[src/rtl/cam_frame_writer_pkg.sv]
// Shared constants and state encoding for the 320x240 RGB444 frame buffer
// (capture writer and display reader).
package cam_frame_writer_pkg;

    localparam int unsigned H_ACTIVE = 320;
    localparam int unsigned V_ACTIVE = 240;
    localparam int unsigned DATASIZE = 12;
    localparam int unsigned ADDRSIZE = 17;

    // Counter widths leave room for the saturation value itself
    localparam int unsigned X_W = $clog2(H_ACTIVE + 1);
    localparam int unsigned Y_W = $clog2(V_ACTIVE + 1);

    typedef enum logic [1:0] {
        ST_IDLE  = 2'd0,
        ST_ARM   = 2'd1,
        ST_FRAME = 2'd2
    } cap_state_t;

endpackage

[src/rtl/cam_sync_edge.sv]
// Registers vsync/href once and flags their transitions; pulses are combinational
// against the registered copy, so boundaries take effect on the following edge.
module cam_sync_edge
(
    input  logic clk,
    input  logic rst,
    input  logic vsync,
    input  logic href,
    output logic vsync_rise_c,
    output logic vsync_fall_c,
    output logic href_fall_c
);

    logic vsync_q;
    logic href_q;

    // vsync_q resets high so a low vsync out of reset never looks like a fresh rise
    always_ff @(posedge clk) begin
        if (rst) begin
            vsync_q <= 1'b1;
            href_q  <= 1'b0;
        end else begin
            vsync_q <= vsync;
            href_q  <= href;
        end
    end

    assign vsync_rise_c = ~vsync_q & vsync;
    assign vsync_fall_c = vsync_q & ~vsync;
    assign href_fall_c  = href_q & ~href;

endmodule

[src/rtl/cam_frame_writer.sv]
// Capture-side write stage: packs byte-serial RGB444 into 12-bit pixels and
// writes them to the frame buffer in raster order, flagging malformed frames.
module cam_frame_writer
    import cam_frame_writer_pkg::*;
(
    input  logic                clk,
    input  logic                rst,
    input  logic                arm,
    input  logic                continuous,
    input  logic                vsync,
    input  logic                href,
    input  logic                din_vld,
    input  logic [7:0]          din,
    output logic [ADDRSIZE-1:0] waddr,
    output logic [DATASIZE-1:0] wdata,
    output logic                wr,
    output logic                busy,
    output logic                frame_done,
    output logic                frame_err
);

    cap_state_t state;
    cap_state_t state_nxt;

    logic vsync_rise_c;
    logic vsync_fall_c;
    logic href_fall_c;

    logic frame_start_c;
    logic frame_end_c;
    logic accept_c;
    logic pix_c;
    logic in_range_c;
    logic phase_nxt_c;
    logic line_used_c;

    logic [X_W-1:0]      x;
    logic [Y_W-1:0]      y;
    logic                phase;
    logic [3:0]          red;
    logic                line_used;
    logic                shot_done;
    logic [ADDRSIZE-1:0] pix_addr;
    logic [ADDRSIZE-1:0] line_base;

    cam_sync_edge u_sync (
        .clk          (clk),
        .rst          (rst),
        .vsync        (vsync),
        .href         (href),
        .vsync_rise_c (vsync_rise_c),
        .vsync_fall_c (vsync_fall_c),
        .href_fall_c  (href_fall_c)
    );

    always_ff @(posedge clk) begin
        if (rst) begin
            state <= ST_IDLE;
        end else begin
            state <= state_nxt;
        end
    end

    // shot_done keeps a single-shot capture idle until arm is released
    always_comb begin
        state_nxt     = state;
        frame_start_c = 1'b0;
        frame_end_c   = 1'b0;
        case (state)
            ST_IDLE: begin
                if (arm && !shot_done) begin
                    state_nxt = ST_ARM;
                end
            end
            ST_ARM: begin
                if (!arm) begin
                    state_nxt = ST_IDLE;
                end else if (vsync_fall_c) begin
                    state_nxt     = ST_FRAME;
                    frame_start_c = 1'b1;
                end
            end
            ST_FRAME: begin
                if (vsync_rise_c) begin
                    frame_end_c = 1'b1;
                    state_nxt   = (continuous && arm) ? ST_ARM : ST_IDLE;
                end
            end
            default: state_nxt = ST_IDLE;
        endcase
    end

    assign accept_c    = (state == ST_FRAME) && href && din_vld && !vsync;
    assign pix_c       = accept_c && phase;
    assign in_range_c  = (x < X_W'(H_ACTIVE)) && (y < Y_W'(V_ACTIVE));
    assign phase_nxt_c = phase ^ accept_c;
    assign line_used_c = line_used | accept_c;

    // Pixel packing, raster counters and incremental address; line end is applied
    // after any byte accepted in the same cycle.
    always_ff @(posedge clk) begin
        if (rst) begin
            waddr      <= '0;
            wdata      <= '0;
            wr         <= 1'b0;
            busy       <= 1'b0;
            frame_done <= 1'b0;
            frame_err  <= 1'b0;
            x          <= '0;
            y          <= '0;
            phase      <= 1'b0;
            red        <= '0;
            line_used  <= 1'b0;
            shot_done  <= 1'b0;
            pix_addr   <= '0;
            line_base  <= '0;
        end else begin
            wr         <= 1'b0;
            frame_done <= frame_end_c;
            busy       <= (state_nxt == ST_FRAME);

            if (!arm) begin
                shot_done <= 1'b0;
            end else if (frame_end_c && !continuous) begin
                shot_done <= 1'b1;
            end

            if (frame_start_c) begin
                x         <= '0;
                y         <= '0;
                phase     <= 1'b0;
                line_used <= 1'b0;
                frame_err <= 1'b0;
                pix_addr  <= '0;
                line_base <= '0;
            end else if (state == ST_FRAME) begin
                if (accept_c && !phase) begin
                    red <= din[3:0];
                end
                if (pix_c) begin
                    if (in_range_c) begin
                        wr       <= 1'b1;
                        waddr    <= pix_addr;
                        wdata    <= {red, din};
                        pix_addr <= pix_addr + ADDRSIZE'(1);
                    end else begin
                        frame_err <= 1'b1;
                    end
                    if (x < X_W'(H_ACTIVE)) begin
                        x <= x + X_W'(1);
                    end
                end
                phase     <= phase_nxt_c;
                line_used <= line_used_c;

                if (href_fall_c) begin
                    x         <= '0;
                    phase     <= 1'b0;
                    line_used <= 1'b0;
                    if (phase_nxt_c) begin
                        frame_err <= 1'b1;
                    end
                    if (line_used_c && (y < Y_W'(V_ACTIVE))) begin
                        y         <= y + Y_W'(1);
                        line_base <= line_base + ADDRSIZE'(H_ACTIVE);
                        pix_addr  <= line_base + ADDRSIZE'(H_ACTIVE);
                    end else begin
                        pix_addr  <= line_base;
                    end
                end

                // Half pixel still pending when the frame closes
                if (frame_end_c && phase_nxt_c) begin
                    frame_err <= 1'b1;
                end
            end
        end
    end

endmodule

[config.mk]
export PLATFORM = asap7
export DESIGN_NAME = cam_frame_writer
export DESIGN_NICKNAME = d
export VERILOG_FILES = /design/src/rtl/cam_frame_writer_pkg.sv /design/src/rtl/cam_sync_edge.sv /design/src/rtl/cam_frame_writer.sv
export SDC_FILE = /design/constraint.sdc
export NUM_CORES = 1
export LEC_CHECK = 0
export BUFFER_PORTS_ARGS = -buffer_cell BUFx4_ASAP7_75t_R
export CAP_MARGIN = 20
export CORE_MARGIN = 1.2
export CORE_UTILIZATION = 25
export CORNER = TC
export CTS_CLUSTER_DIAMETER = 50
export DETAILED_ROUTE_END_ITERATION = 12
export GPL_ROUTABILITY_DRIVEN = 0
export HOLD_SLACK_MARGIN = 15.0
export SETUP_SLACK_MARGIN = 5.0
export SKIP_LAST_GASP = 1
export SLEW_MARGIN = 10
export SYNTH_ARGS = -nofsm -noshare
export SYNTH_HDL_FRONTEND = slang
export SYNTH_SLANG_ARGS = --single-unit
[constraint.sdc]
# times in ps, capacitances in fF
create_clock -name clk -period 443 [get_ports clk]
set_clock_uncertainty 10 [all_clocks]
set_input_delay 44.3 -clock clk [delete_from_list [all_inputs] [get_ports clk]]
set_output_delay 44.3 -clock clk [all_outputs]
set_load 0.5 [all_outputs]
# After elaboration in Yosys (flattened, before gate mapping)
# Index checks and enable logic that the tools add are counted.
op_classes:
  n_bitwise: 12
  addsub: 4
  muxes: 26
  order_cmp: 2
  n_reduce_logical: 28
  eq_ne: 3
op_table:
  columns: ["operator", "count"]
  rows:
  - ["$mux W17", 4]
  - ["$mux W9", 3]
  - ["$add A17 B1 Y17 const B", 1]
  - ["$add A17 B9 Y17 const B", 1]
  - ["$mux W1", 14]
  - ["$reduce_and A3 Y1", 4]
  - ["$logic_and A1 B1 Y1", 11]
  - ["$add A9 B1 Y9 const B", 1]
  - ["$lt A9 B9 Y1 const B", 1]
  - ["$add A8 B1 Y8 const B", 1]
  - ["$lt A8 B8 Y1 const B", 1]
  - ["$mux W2", 4]
  - ["$not A1 Y1", 7]
  - ["$pmux W2 S3", 1]
  - ["$reduce_bool A2 Y1", 3]
  - ["$eq A2 B2 Y1 const B", 2]
  - ["$logic_not A1 Y1", 4]
  - ["$reduce_and A4 Y1", 1]
  - ["$reduce_or A2 Y1", 2]
  - ["$reduce_or A4 Y1", 1]
  - ["$and A1 B1 Y1", 3]
  - ["$eq A2 B1 Y1 const B", 1]
  - ["$logic_not A2 Y1", 1]
  - ["$reduce_and A2 Y1", 1]
  - ["2 further kinds", 2]
word_totals:
  elab_cells: 92
  in_bits: 15
  regBits: 95
  out_inout_bits: 33

# Logic depth before layout (Yosys ltp)
# Gate-level depths: netlist (run 1).
depth:
  ltp_word: 9
  ltp_mapped: 9
  ltp_nobuf: 6

# By module
# Synthesis (run 1) repeated with hierarchy kept, for this count alone.
hier_totals:
  cells_unflattened: 468
  hier_area_um2: 60.565
modules_own_cells:
  columns: ["mod", "cells_per_inst", "instances", "seq_area_each_um2", "area_each_um2"]
  rows:
  - ["cam_frame_writer", 460, 1, 25.078, 59.341]
  - ["cam_sync_edge", 8, 1, 0.583, 1.225]

# Worst setup path after synthesis (run 1)
# OpenSTA, ideal clock, no wires.
synth_timing:
  path_kind: "register to register"
  from: "register u_sync.href_q"
  to: "register pix_addr[5]"
  period_less_slack_ps: 328.7
  arrival_time_ps: 301.4
  path_slack_ps: 114.3
  path_buffers: 2
  setup_ps: 17.3
  path_stages_with_launch: 9
  required_ps: 415.7
  path_cell_list: "DFFHQNx1 > OR2x2 > BUFx3 > OR3x1 > BUFx3 > OA21x2 > OR5x1 > XOR2x2 > AND2x2"
synth_via:
  elab_chain_cells: 3
  word_cells_on_any_way: 5
  classes_between: "1 x mux; 1 x bitwise; 3 x reduce/logical"
synth_rtl:
  columns: ["item", "line", "text"]
  rows:
  - ["from (decl)", "cam_sync_edge.sv:15", "logic href_q;"]
  - ["from (signal assigned)", "cam_sync_edge.sv:24", "href_q <= href;"]
  - ["$and A1 B1 Y1 *", "cam_sync_edge.sv:30", "assign href_fall_c = href_q & ~href;"]
  - ["$reduce_bool A2 Y1 (no source line)", null, null]
  - ["$reduce_and A3 Y1 (no source line)", null, null]
  - ["to (signal assigned)", "cam_frame_writer.sv:145", "pix_addr <= pix_addr + ADDRSIZE'(1);"]
  - ["to (signal assigned)", "cam_frame_writer.sv:166", "pix_addr <= line_base + ADDRSIZE'(H_ACTIVE);"]
  - ["to (signal assigned)", "cam_frame_writer.sv:168", "pix_addr <= line_base;"]
  - ["to (decl)", "cam_frame_writer.sv:43", "logic [ADDRSIZE-1:0] pix_addr;"]
# Every way passes the cells marked *; elsewhere a longest branch is shown, timed or not.
# A chain may end at the register's enable or synchronous reset.

# Worst setup path in the final report (run 1)
layout_timing:
  from: "register state[1]"
  to: "register line_base[11]"
layout_via:
  elab_chain_cells: 7
  word_cells_on_any_way: 11
  classes_between: "2 x eq/ne; 2 x mux; 1 x bitwise; 6 x reduce/logical"
layout_rtl:
  columns: ["item", "line", "text"]
  rows:
  - ["from (decl)", "cam_frame_writer.sv:22", "cap_state_t state;"]
  - ["from (signal assigned)", "cam_frame_writer.sv:60", "state <= state_nxt;"]
  - ["$eq A2 B2 Y1", "cam_frame_writer.sv:93, cam_frame_writer.sv:136", null]
  - ["$logic_and A1 B1 Y1 (3 in a row)", "cam_frame_writer.sv:93", "assign accept_c = (state == ST_FRAME) && href && din_vld && !vsync;"]
  - ["$or A1 B1 Y1", "cam_frame_writer.sv:97", "assign line_used_c = line_used | accept_c;"]
  - ["$logic_and A1 B1 Y1", "cam_frame_writer.sv:163", "if (line_used_c && (y < Y_W'(V_ACTIVE))) begin"]
  - ["$mux W17", null, null]
  - ["to (signal assigned)", "cam_frame_writer.sv:165", "line_base <= line_base + ADDRSIZE'(H_ACTIVE);"]
  - ["to (decl)", "cam_frame_writer.sv:44", "logic [ADDRSIZE-1:0] line_base;"]
# Several ways; a longest one is shown, not always the timed one.

==> impl_metrics.ini, run 1 <==
[run_status]
status = complete, no violations

[finish]
antenna_cells = 0
syn_to_final_growth_pct = 15.35
fillers = 1041
multi_input_area_sq_um = 30.36
layout.area.seq_sq_um = 25.66
drive_gt1_share_pct = 37.82
num-nets-final = 523

[clock_tree]
h-tree-depth = 3
clk_pin_slew_ps = 26
cts_buffers = 9
clock_sinks = 88
cts_setup_buffers = 0
tritoncts = done
cts_buffer_depth = 2
cts-root-buf = BUFx4
clk_latency_ps = 65
cts_resized = 0

[floorplanning]
ioPinCount = 48
start_util_pct = 25.33
die_h_microns = 17.95
dieWidth_microns = 17.95
die_area_sq_um = 322.0
rows = 57
coreArea_sq_um = 238.5

[worst_hold_path]
hold_path_class = in -> reg

[synthesis]
synth.avg_cell_area_sq_um = 0.1319
synth-seq-cells = 88
synth_top_area_share_pct = 42.47
synth_top_area_cell = DFFHQNx1
synth_cell_types = 32
synth.area.top_cells = DFFHQNx1 42%, OA211x2 8.9%, NAND2x1 5.6%, AND3x1 4.3%, INVx1 3.5%
netlist_area_sq_um = 60.42
synth_cells = 458
syn-num-nets = 473
ys_warn_count = 1
synth_seq_area_share_pct = 42.47

[sta]
tns_ps = 0
hold_viol = 0
finalCriticalPeriod_ps = 375.6
rsz0062_at_grt = no
hold_slack_ps = 18.65
tightest_slew_ps = 194.6
max_slew_margin_pct = 39.17
fmax_ghz = 2.663
finalMaxSlewViolations = 0
timing.final.crit_share_pct = 84.78
setup-violations-final = 0

[detailed_routing]
drtIter0Drc = 98
detail_route.wl_per_cell_microns = 1.923
vias = 4154
vias_per_cell = 6.625
dr.pass1.iters = 3
postRouteAntennaNets = 0
routed_wl_microns = 1206
drc = 0

[place]
io_buffers = 47
dp_hpwl_microns = 887.9

[global_routing]
overflow = 0
grt_max_degree = 37
grt_usage_pct = 4.553
grt_use_m3_pct = 9.293
groute.layer.m4.usage_pct = 1.185
grt_pass1_wl_microns = 1920
grt_pass1_vias = 3957
grt_most_used_layer = M2
m2_usage_pct = 10.37

[run]
drv_cap = 0

[critical_path]
slowest_stage = DFFHQNx1
cp_num_buf_inv = 1
crit_chain = INVx2 -> AND5x1 -> OAI21x1 -> OR5x1 -> XOR2x2 -> AND2x2
cp_max_fo = 21
worstPathArrival_ps = 418
critPathMaxStageDelay_ps = 72
critPathTopFamily = simple AND/OR/NAND/NOR gates
start_kind = flop
critPathRequiredTime_ps = 485
end_kind = flop
critical_path_class = reg -> reg

[power]
p_leak_nw = 70.59
power_density_nw_per_um2 = 5778
vdd_ir_drop_max_v = 0.002011
[timing repair]
| action | in CTS | in global routing |
|---|---|---|
| hold buffers | 16 | 0 |
| endpoints found under the hold margin | 18 | 0 |
| endpoints found under the setup margin | 0 | 0 |
[synthesized netlist by cell type]
cell	count
NOR2x1	9
INVx1	48
OR2x2	11
AOI221x1	1
DFFHQNx1	88
XOR2x2	10
OAI21x1	17
AO32x1	1
AND5x1	4
NAND3x1	1
AOI211x1	3
OR3x2	1
OA211x2	46
BUFx6f	2
XNOR2x2	4
OR2x4	1
AND4x1	3
BUFx3	4
OR3x1	22
AOI21x1	8
OA21x2	19
AO31x2	1
AO21x1	21
AND2x2	16
OR4x1	19
OR5x1	4
BUFx2	22
INVx2	1
NOR3x1	1
NAND2x1	39
AND3x1	30
NOR2x2	1
[through the flow]
| stage | util, % | total power, W | std cells | setup WS [ps] | area (sq um) |
|---|---|---|---|---|---|
| 2_1_floorplan | - | 0.0002536 | 458 | 114.3 | 60.42 |
| 3_3_place_gp | 27.94 | 0.0002589 | 595 | 78.03 | 66.65 |
| 3_5_place_dp | 27.94 | 0.0002590 | 595 | 73.05 | 66.65 |
| 4_1_cts | 29.22 | 0.0004052 | 627 | 72.46 | 69.69 |
| 5_1_grt | 29.22 | 0.0004130 | 627 | 56.76 | 69.69 |
| 6_report | 29.22 | 0.0004027 | 627 | 67.44 | 69.69 |
[layer usage]
| layer | wire length, microns | share of wire [%] | vias up |
|---|---|---|---|
| M3 | 597 | 50 | 164 |
| M7 | 0 | 0 | - |
| M2 | 511 | 42 | 2271 |
| M6 | 0 | 0 | 0 |
| M1 | - | - | 1694 |
| M4 | 72 | 6.0 | 25 |
| M5 | 24 | 2.0 | 0 |
[path summary, 6_finish.rpt]
check	cells after the start	from	end	slack (ps)
setup / recovery	6	state[1]	line_base[11]	67
hold / removal	3	href	u_sync.href_q	19
setup reg to reg	6	state[1]	line_base[11]	67
hold reg to reg	1	x[2]	x[2]	43
[layout by cell type, fill, tap and decap left out, types with 11 or more instances in the layout]
cell type	instances
AO21x1	21
AND2x2	16
OR2x2	11
NAND2x1	39
OA21x2	19
OA211x2	46
BUFx4	56
AND3x1	30
INVx1	48
OAI21x1	17
OR3x1	22
DFFHQNx1	88
BUFx2	19
OR4x1	19
[logic make-up (layout without fill, tap and decap cells)]
group | count (synthesis) | after routing | share of synthesized area (%)
xor+xnor | 14 | 14 | 3.716
flops | 88 | 88 | 42.47
compound gates | 117 | 117 | 21.74
buf+inv | 77 | 132 | 7.288
simple gates | 162 | 162 | 24.78
[flip-flops by register name, indices dropped and copies added (netlist names), 2 cells and up]
signal	count
y	8
line_base	11
x	9
pix_addr	17
state	2
wdata	12
red	4
waddr	17
[report_power, final]
| part | leakage (nW) | switching, W | internal, W |
|---|---|---|---|
| clock network | 2.34 | 0.0000768 | 0.0000747 |
| logic | 49.0 | 0.00000899 | 0.00000721 |
| registers | 19.3 | 0.000000868 | 0.000234 |
[layout make-up]
| cell class | instances | area share (%) |
|---|---|---|
| inverters | 49 | 3.096 |
| clock inverters | 1 | 0.1046 |
| flip-flops and latches | 88 | 36.82 |
| multi-input cells | 293 | 43.56 |
| well taps | 114 | 4.770 |
| clock buffers | 15 | 2.594 |
| repair buffers | 67 | 9.059 |
[worst register-to-register path, stage by stage, from the launching register on]
cell and delay [ps]:
DFFHQNx1 72, INVx2 27, AND5x1 61, OAI21x1 65, OR5x1 72, XOR2x2 37, AND2x2 19
(Power assumes the default switching activity.)
==> run 2, diff against run 1 <==
==> constraint.sdc (replaced) <==
# times in ps, capacitances in fF
create_clock -name clk -period 330 [get_ports clk]
set_clock_uncertainty 10 [all_clocks]
set_input_delay 33 -clock clk [delete_from_list [all_inputs] [get_ports clk]]
set_output_delay 33 -clock clk [all_outputs]
set_load 0.5 [all_outputs]
==> impl_metrics.ini, run 2 (synthesis results as in run 1) <==
[critical_path]
worstPathArrival_ps = 369
end_kind = flop
critPathRequiredTime_ps = 381
r2r-start = pix_addr[5]
rr_endpoint = pix_addr[16]
r2r_cells = 6
start_kind = flop
critical_path_class = reg -> reg
r2r_slack_ps = 12
cp_max_fo = 3

[global_routing]
grt_usage_pct = 4.619
grt_pass1_wl_microns = 1967
grt_max_degree = 31
grt_pass1_vias = 4009
overflow = 0

[sta]
setup-violations-final = 0
rsz0062_at_grt = no
fmax_ghz = 3.144
tns_ps = 0
max_slew_margin_pct = 68.37
hold_viol = 0
finalMaxSlewViolations = 0
timing.final.crit_share_pct = 96.37
finalCriticalPeriod_ps = 318.0
hold_slack_ps = 19.05
tightest_slew_ps = 101.2

[power]
power_density_nw_per_um2 = 7425
vdd_ir_drop_max_v = 0.002492
p_leak_nw = 78.79

[floorplanning]
start_util_pct = 25.33
die_h_microns = 17.95
ioPinCount = 48
rows = 57
coreArea_sq_um = 238.5
dieWidth_microns = 17.95
die_area_sq_um = 322.0

[finish]
antenna_cells = 0
postLayoutCoreUtil_pct = 30.92
reg_top3 = pix_addr: 17 flops, waddr: 17 flops, wdata: 12 flops
fillers = 1055
final_cell_mix = 87 x DFFHQNx1, 56 x BUFx4, 48 x INVx1
syn_to_final_growth_pct = 22.08
drive_gt1_share_pct = 42.99
num-nets-final = 567
final_cell_area_sq_um = 73.76
layout_commonest_cell = DFFHQNx1

[clock_tree]
clk_pin_slew_ps = 27
clk_latency_ps = 64
tritoncts = done
clock_sinks = 88
cts_buffers = 9
cts_buffer_depth = 2
cts-root-buf = BUFx4
h-tree-depth = 3

[place]
dpl_cell_area_sq_um = 69.79
dp_hpwl_microns = 914
io_buffers = 47

[worst_hold_path]
min_to = shot_done
hold_path_class = in -> reg
min_path_cells = 5
hold_start = continuous

[detailed_routing]
dr.pass1.iters = 4
vias_per_cell = 6.466
postRouteAntennaNets = 0
detail_route.wl_per_cell_microns = 1.819
drc = 0
drtIter0Drc = 76
routed_wl_microns = 1219
vias = 4332

[run]
drv_cap = 0

[run_status]
status = complete, no violations
## run 2: worst max-delay path, stage by stage (launching register included)
cell	delay, ps
DFFHQNx1	57
OR4x1	48
OR3x2	39
OR4x1	48
OR4x1	39
OA211x2	37
OA211x2	35
## run 2: layout make-up
class / instances / area, sq um / share of cell area (%)
clock inverters: 1 / 0.07290 / 0.09883
well taps: 114 / 3.324 / 4.507
inverters: 49 / 2.158 / 2.925
flip-flops and latches: 88 / 25.68 / 34.81
multi-input cells: 293 / 30.53 / 41.39
clock buffers: 14 / 1.823 / 2.471
repair buffers: 111 / 10.18 / 13.80
## run 2: worst max path at each step
stage                     start           end  slack (ps)  depth (start not counted)
finish              pix_addr[5]  pix_addr[16]          12                          6
global placement       state[0]          y[5]          11                          6
global route        pix_addr[5]  pix_addr[16]           5                          6
CTS                    state[0]          y[5]           7                          6
floorplan           pix_addr[1]  pix_addr[16]           2                          7
detailed placement     state[0]          y[5]           6                          6
## run 2: metrics by stage
| step | worst slack, ps | power [W] | instances |
|---|---|---|---|
| 6_report | 11.98 | 0.0005476 | 670 |
| 5_1_grt | 5.252 | 0.0005615 | 670 |
| 4_1_cts | 6.782 | 0.0005507 | 668 |
| 3_5_place_dp | 6.106 | 0.0003491 | 627 |
| 3_3_place_gp | 10.82 | 0.0003488 | 627 |
| 2_1_floorplan | 2.143 | 0.0003406 | 458 |
## run 2: what timing repair did
action / 4_1_cts / 5_1_grt
hold buffers: 26 / 1
hold endpoints to repair: 19 / 1
gates resized for setup: 0 / 1
endpoints found under the setup margin: 0 / 5
setup buffers: 0 / 1
## run 2: per-layer routing
metal	routed length, microns	global-route usage [%]	up-vias
M3	604	9.432	157
M1	-	-	1781
M7	0	0	-
M6	0	0	0
M5	16	0.9146	0
M4	71	1.512	18
M2	527	10.55	2376
## run 2: where the power goes
group,switching [W],internal [W]
Sequential,0.00000107,0.000314
Combinational,0.0000129,0.0000122
Clock,0.000103,0.000105
Total,0.000117,0.000431
==> run 3, diff against run 2 <==
--- a/config.mk
+++ b/config.mk
@@ -5,6 +5,7 @@
 export SDC_FILE = /design/constraint.sdc
 export NUM_CORES = 1
 export LEC_CHECK = 0
+export ABC_AREA = 1
 export BUFFER_PORTS_ARGS = -buffer_cell BUFx4_ASAP7_75t_R
 export CAP_MARGIN = 20
 export CORE_MARGIN = 1.2
==> impl_metrics.ini, run 3 <==
[run_status]
status = complete, no violations

[critical_path]
crit_top_cell = NAND2x2
cp_num_buf_inv = 1
cp_max_fo = 7
critPathTopFamily = simple AND/OR/NAND/NOR gates
crit_start = state[1]
critical_path_class = reg -> reg
r2r_cells = 9
cp.depth = 9
end_kind = flop
r2r-start = state[1]
critPathRequiredTime_ps = 376
start_kind = flop
slowest_stage = DFFHQNx1
worstPathArrival_ps = 351
critPathMaxStageDelay_ps = 75
crit_chain = NOR3x1 -> NAND2x2 -> NOR2x2 -> NAND2x2 -> NAND2x2 -> INVx3 -> NOR2x1 -> AOI21x1 -> OA21x2

[sta]
hold_slack_ps = 21.18
setup-violations-final = 0
hold_viol = 0
worst_slack_ps = 25.11
timing.final.crit_share_pct = 92.39
rsz0062_at_grt = no
finalMaxSlewViolations = 0
tightest_slew_ps = 85.71
max_slew_margin_pct = 73.22
tns_ps = 0
finalCriticalPeriod_ps = 304.9
fmax_ghz = 3.280

[finish]
layout.area.seq_sq_um = 25.66
antenna_cells = 0
multi_input_area_sq_um = 36.79
num-nets-final = 642
fillers = 1207
layout_commonest_cell = DFFHQNx1
final_cell_mix = 88 x DFFHQNx1, 85 x INVx1, 57 x OA21x2
drive_gt1_share_pct = 37.03
final_cell_area_sq_um = 80.99
reg_top3 = pix_addr: 17 flops, waddr: 17 flops, wdata: 12 flops
syn_to_final_growth_pct = 18.49

[global_routing]
grt_pass1_wl_microns = 2067
grt_usage_pct = 4.429
overflow = 0
grt_pass1_vias = 4200
grt_max_degree = 31

[synthesis]
synth_commonest_cells = 88 x DFFHQNx1, 85 x INVx1, 57 x OA21x2
netlist_area_sq_um = 68.35
synth_cell_types = 34
synth_seq_area_share_pct = 37.54
ys.flop_type = DFFHQNx1
synthArstFlopShare_pct = 0
synth-seq-cells = 88
ys_warn_count = 1
synth.avg_cell_area_sq_um = 0.1254
syn-num-nets = 560
synth_most_common_cell = DFFHQNx1
synth_cells = 545
synth.area.top_cells = DFFHQNx1 38%, OA21x2 8.5%, AOI21x1 7.5%, NOR2x1 6.3%, INVx1 5.4%
synth_top_area_cell = DFFHQNx1
synth_top_area_share_pct = 37.54

[detailed_routing]
vias = 4510
vias_per_cell = 5.997
postRouteAntennaNets = 0
detail_route.wl_per_cell_microns = 1.681
routed_wl_microns = 1264
drtIter0Drc = 97
drc = 0
dr.pass1.iters = 3

[clock_tree]
cts_setup_buffers = 0
cts_buffers = 9
cts_resized = 0
cts_buffer_depth = 2
clk_pin_slew_ps = 28
cts-root-buf = BUFx4
ctsHoldBuffers = 29
tritoncts = done
h-tree-depth = 3
clock_sinks = 88
clk_latency_ps = 68

[worst_hold_path]
hold_path_class = in -> reg
min_path_cells = 5
hold_start = vsync

[place]
dp_hpwl_microns = 965.8
place_worst_setup_slack_ps = 24.68
io_buffers = 47
dpl_cell_area_sq_um = 76.17

[floorplanning]
die_area_sq_um = 358.5
start_util_pct = 25.62
dieWidth_microns = 18.93
coreArea_sq_um = 266.8
ioPinCount = 48
rows = 60
die_h_microns = 18.93

[power]
vdd_ir_drop_max_v = 0.004205
power_density_nw_per_um2 = 7408
p_leak_nw = 79.22

[run]
drv_cap = 0
-- run 3: cell type report --
cell class              count  share of cell area [%]
well taps                 120                   4.320
flip-flops and latches     88                   31.68
clock inverters             4                  0.7921
inverters                  93                   5.221
multi-input cells         345                   45.42
clock buffers              12                   2.466
repair buffers             90                   10.10
-- run 3: cell families after synthesis --
kind of cell,after synthesis,share of synthesized area [%]
compound gates,163,25.85
buf+inv,112,8.639
flops,88,37.54
simple gates,168,24.66
xor+xnor,14,3.306
-- run 3: layer usage --
layer	wire length [microns]	vias to the layer above	share of wire, %	track usage (%)
M5	24	0	1.9	0.9220
M4	63	25	5.0	1.698
M7	0	-	0	0
M6	0	0	0	0
M3	598	127	47	8.537
M1	-	1910	-	-
M2	578	2448	46	10.45
-- run 3: path summary, 6_finish.rpt --
| path | slack [ps] | endpoint |
|---|---|---|
| worst max-delay path | 25 | x[4] |
| worst min-delay path | 21 | u_sync.vsync_q |
| worst max register to register | 25 | x[4] |
| worst min register to register | 40 | wdata[11] |
-- run 3: where the power goes --
group	switching [W]	internal, W
clock network	0.000121	0.000130
logic	0.0000174	0.0000165
registers	0.000000792	0.000314
-- run 3: per-stage QoR --
stage | utilization (%) | instances | power [W]
after global routing | 30.36 | 752 | 0.0006169
after global placement | 28.55 | 706 | 0.0003576
after CTS | 30.33 | 751 | 0.0006051
after detailed placement | 28.55 | 706 | 0.0003574
after floorplan | - | 545 | 0.0003486
final | 30.36 | 752 | 0.0006000
-- run 3: worst register-to-register path: stages (launching register included) --
cell and delay, ps:
DFFHQNx1 75, NOR3x1 35, NAND2x2 24, NOR2x2 22
NAND2x2 25, NAND2x2 21, INVx3 21, NOR2x1 23
AOI21x1 16, OA21x2 24
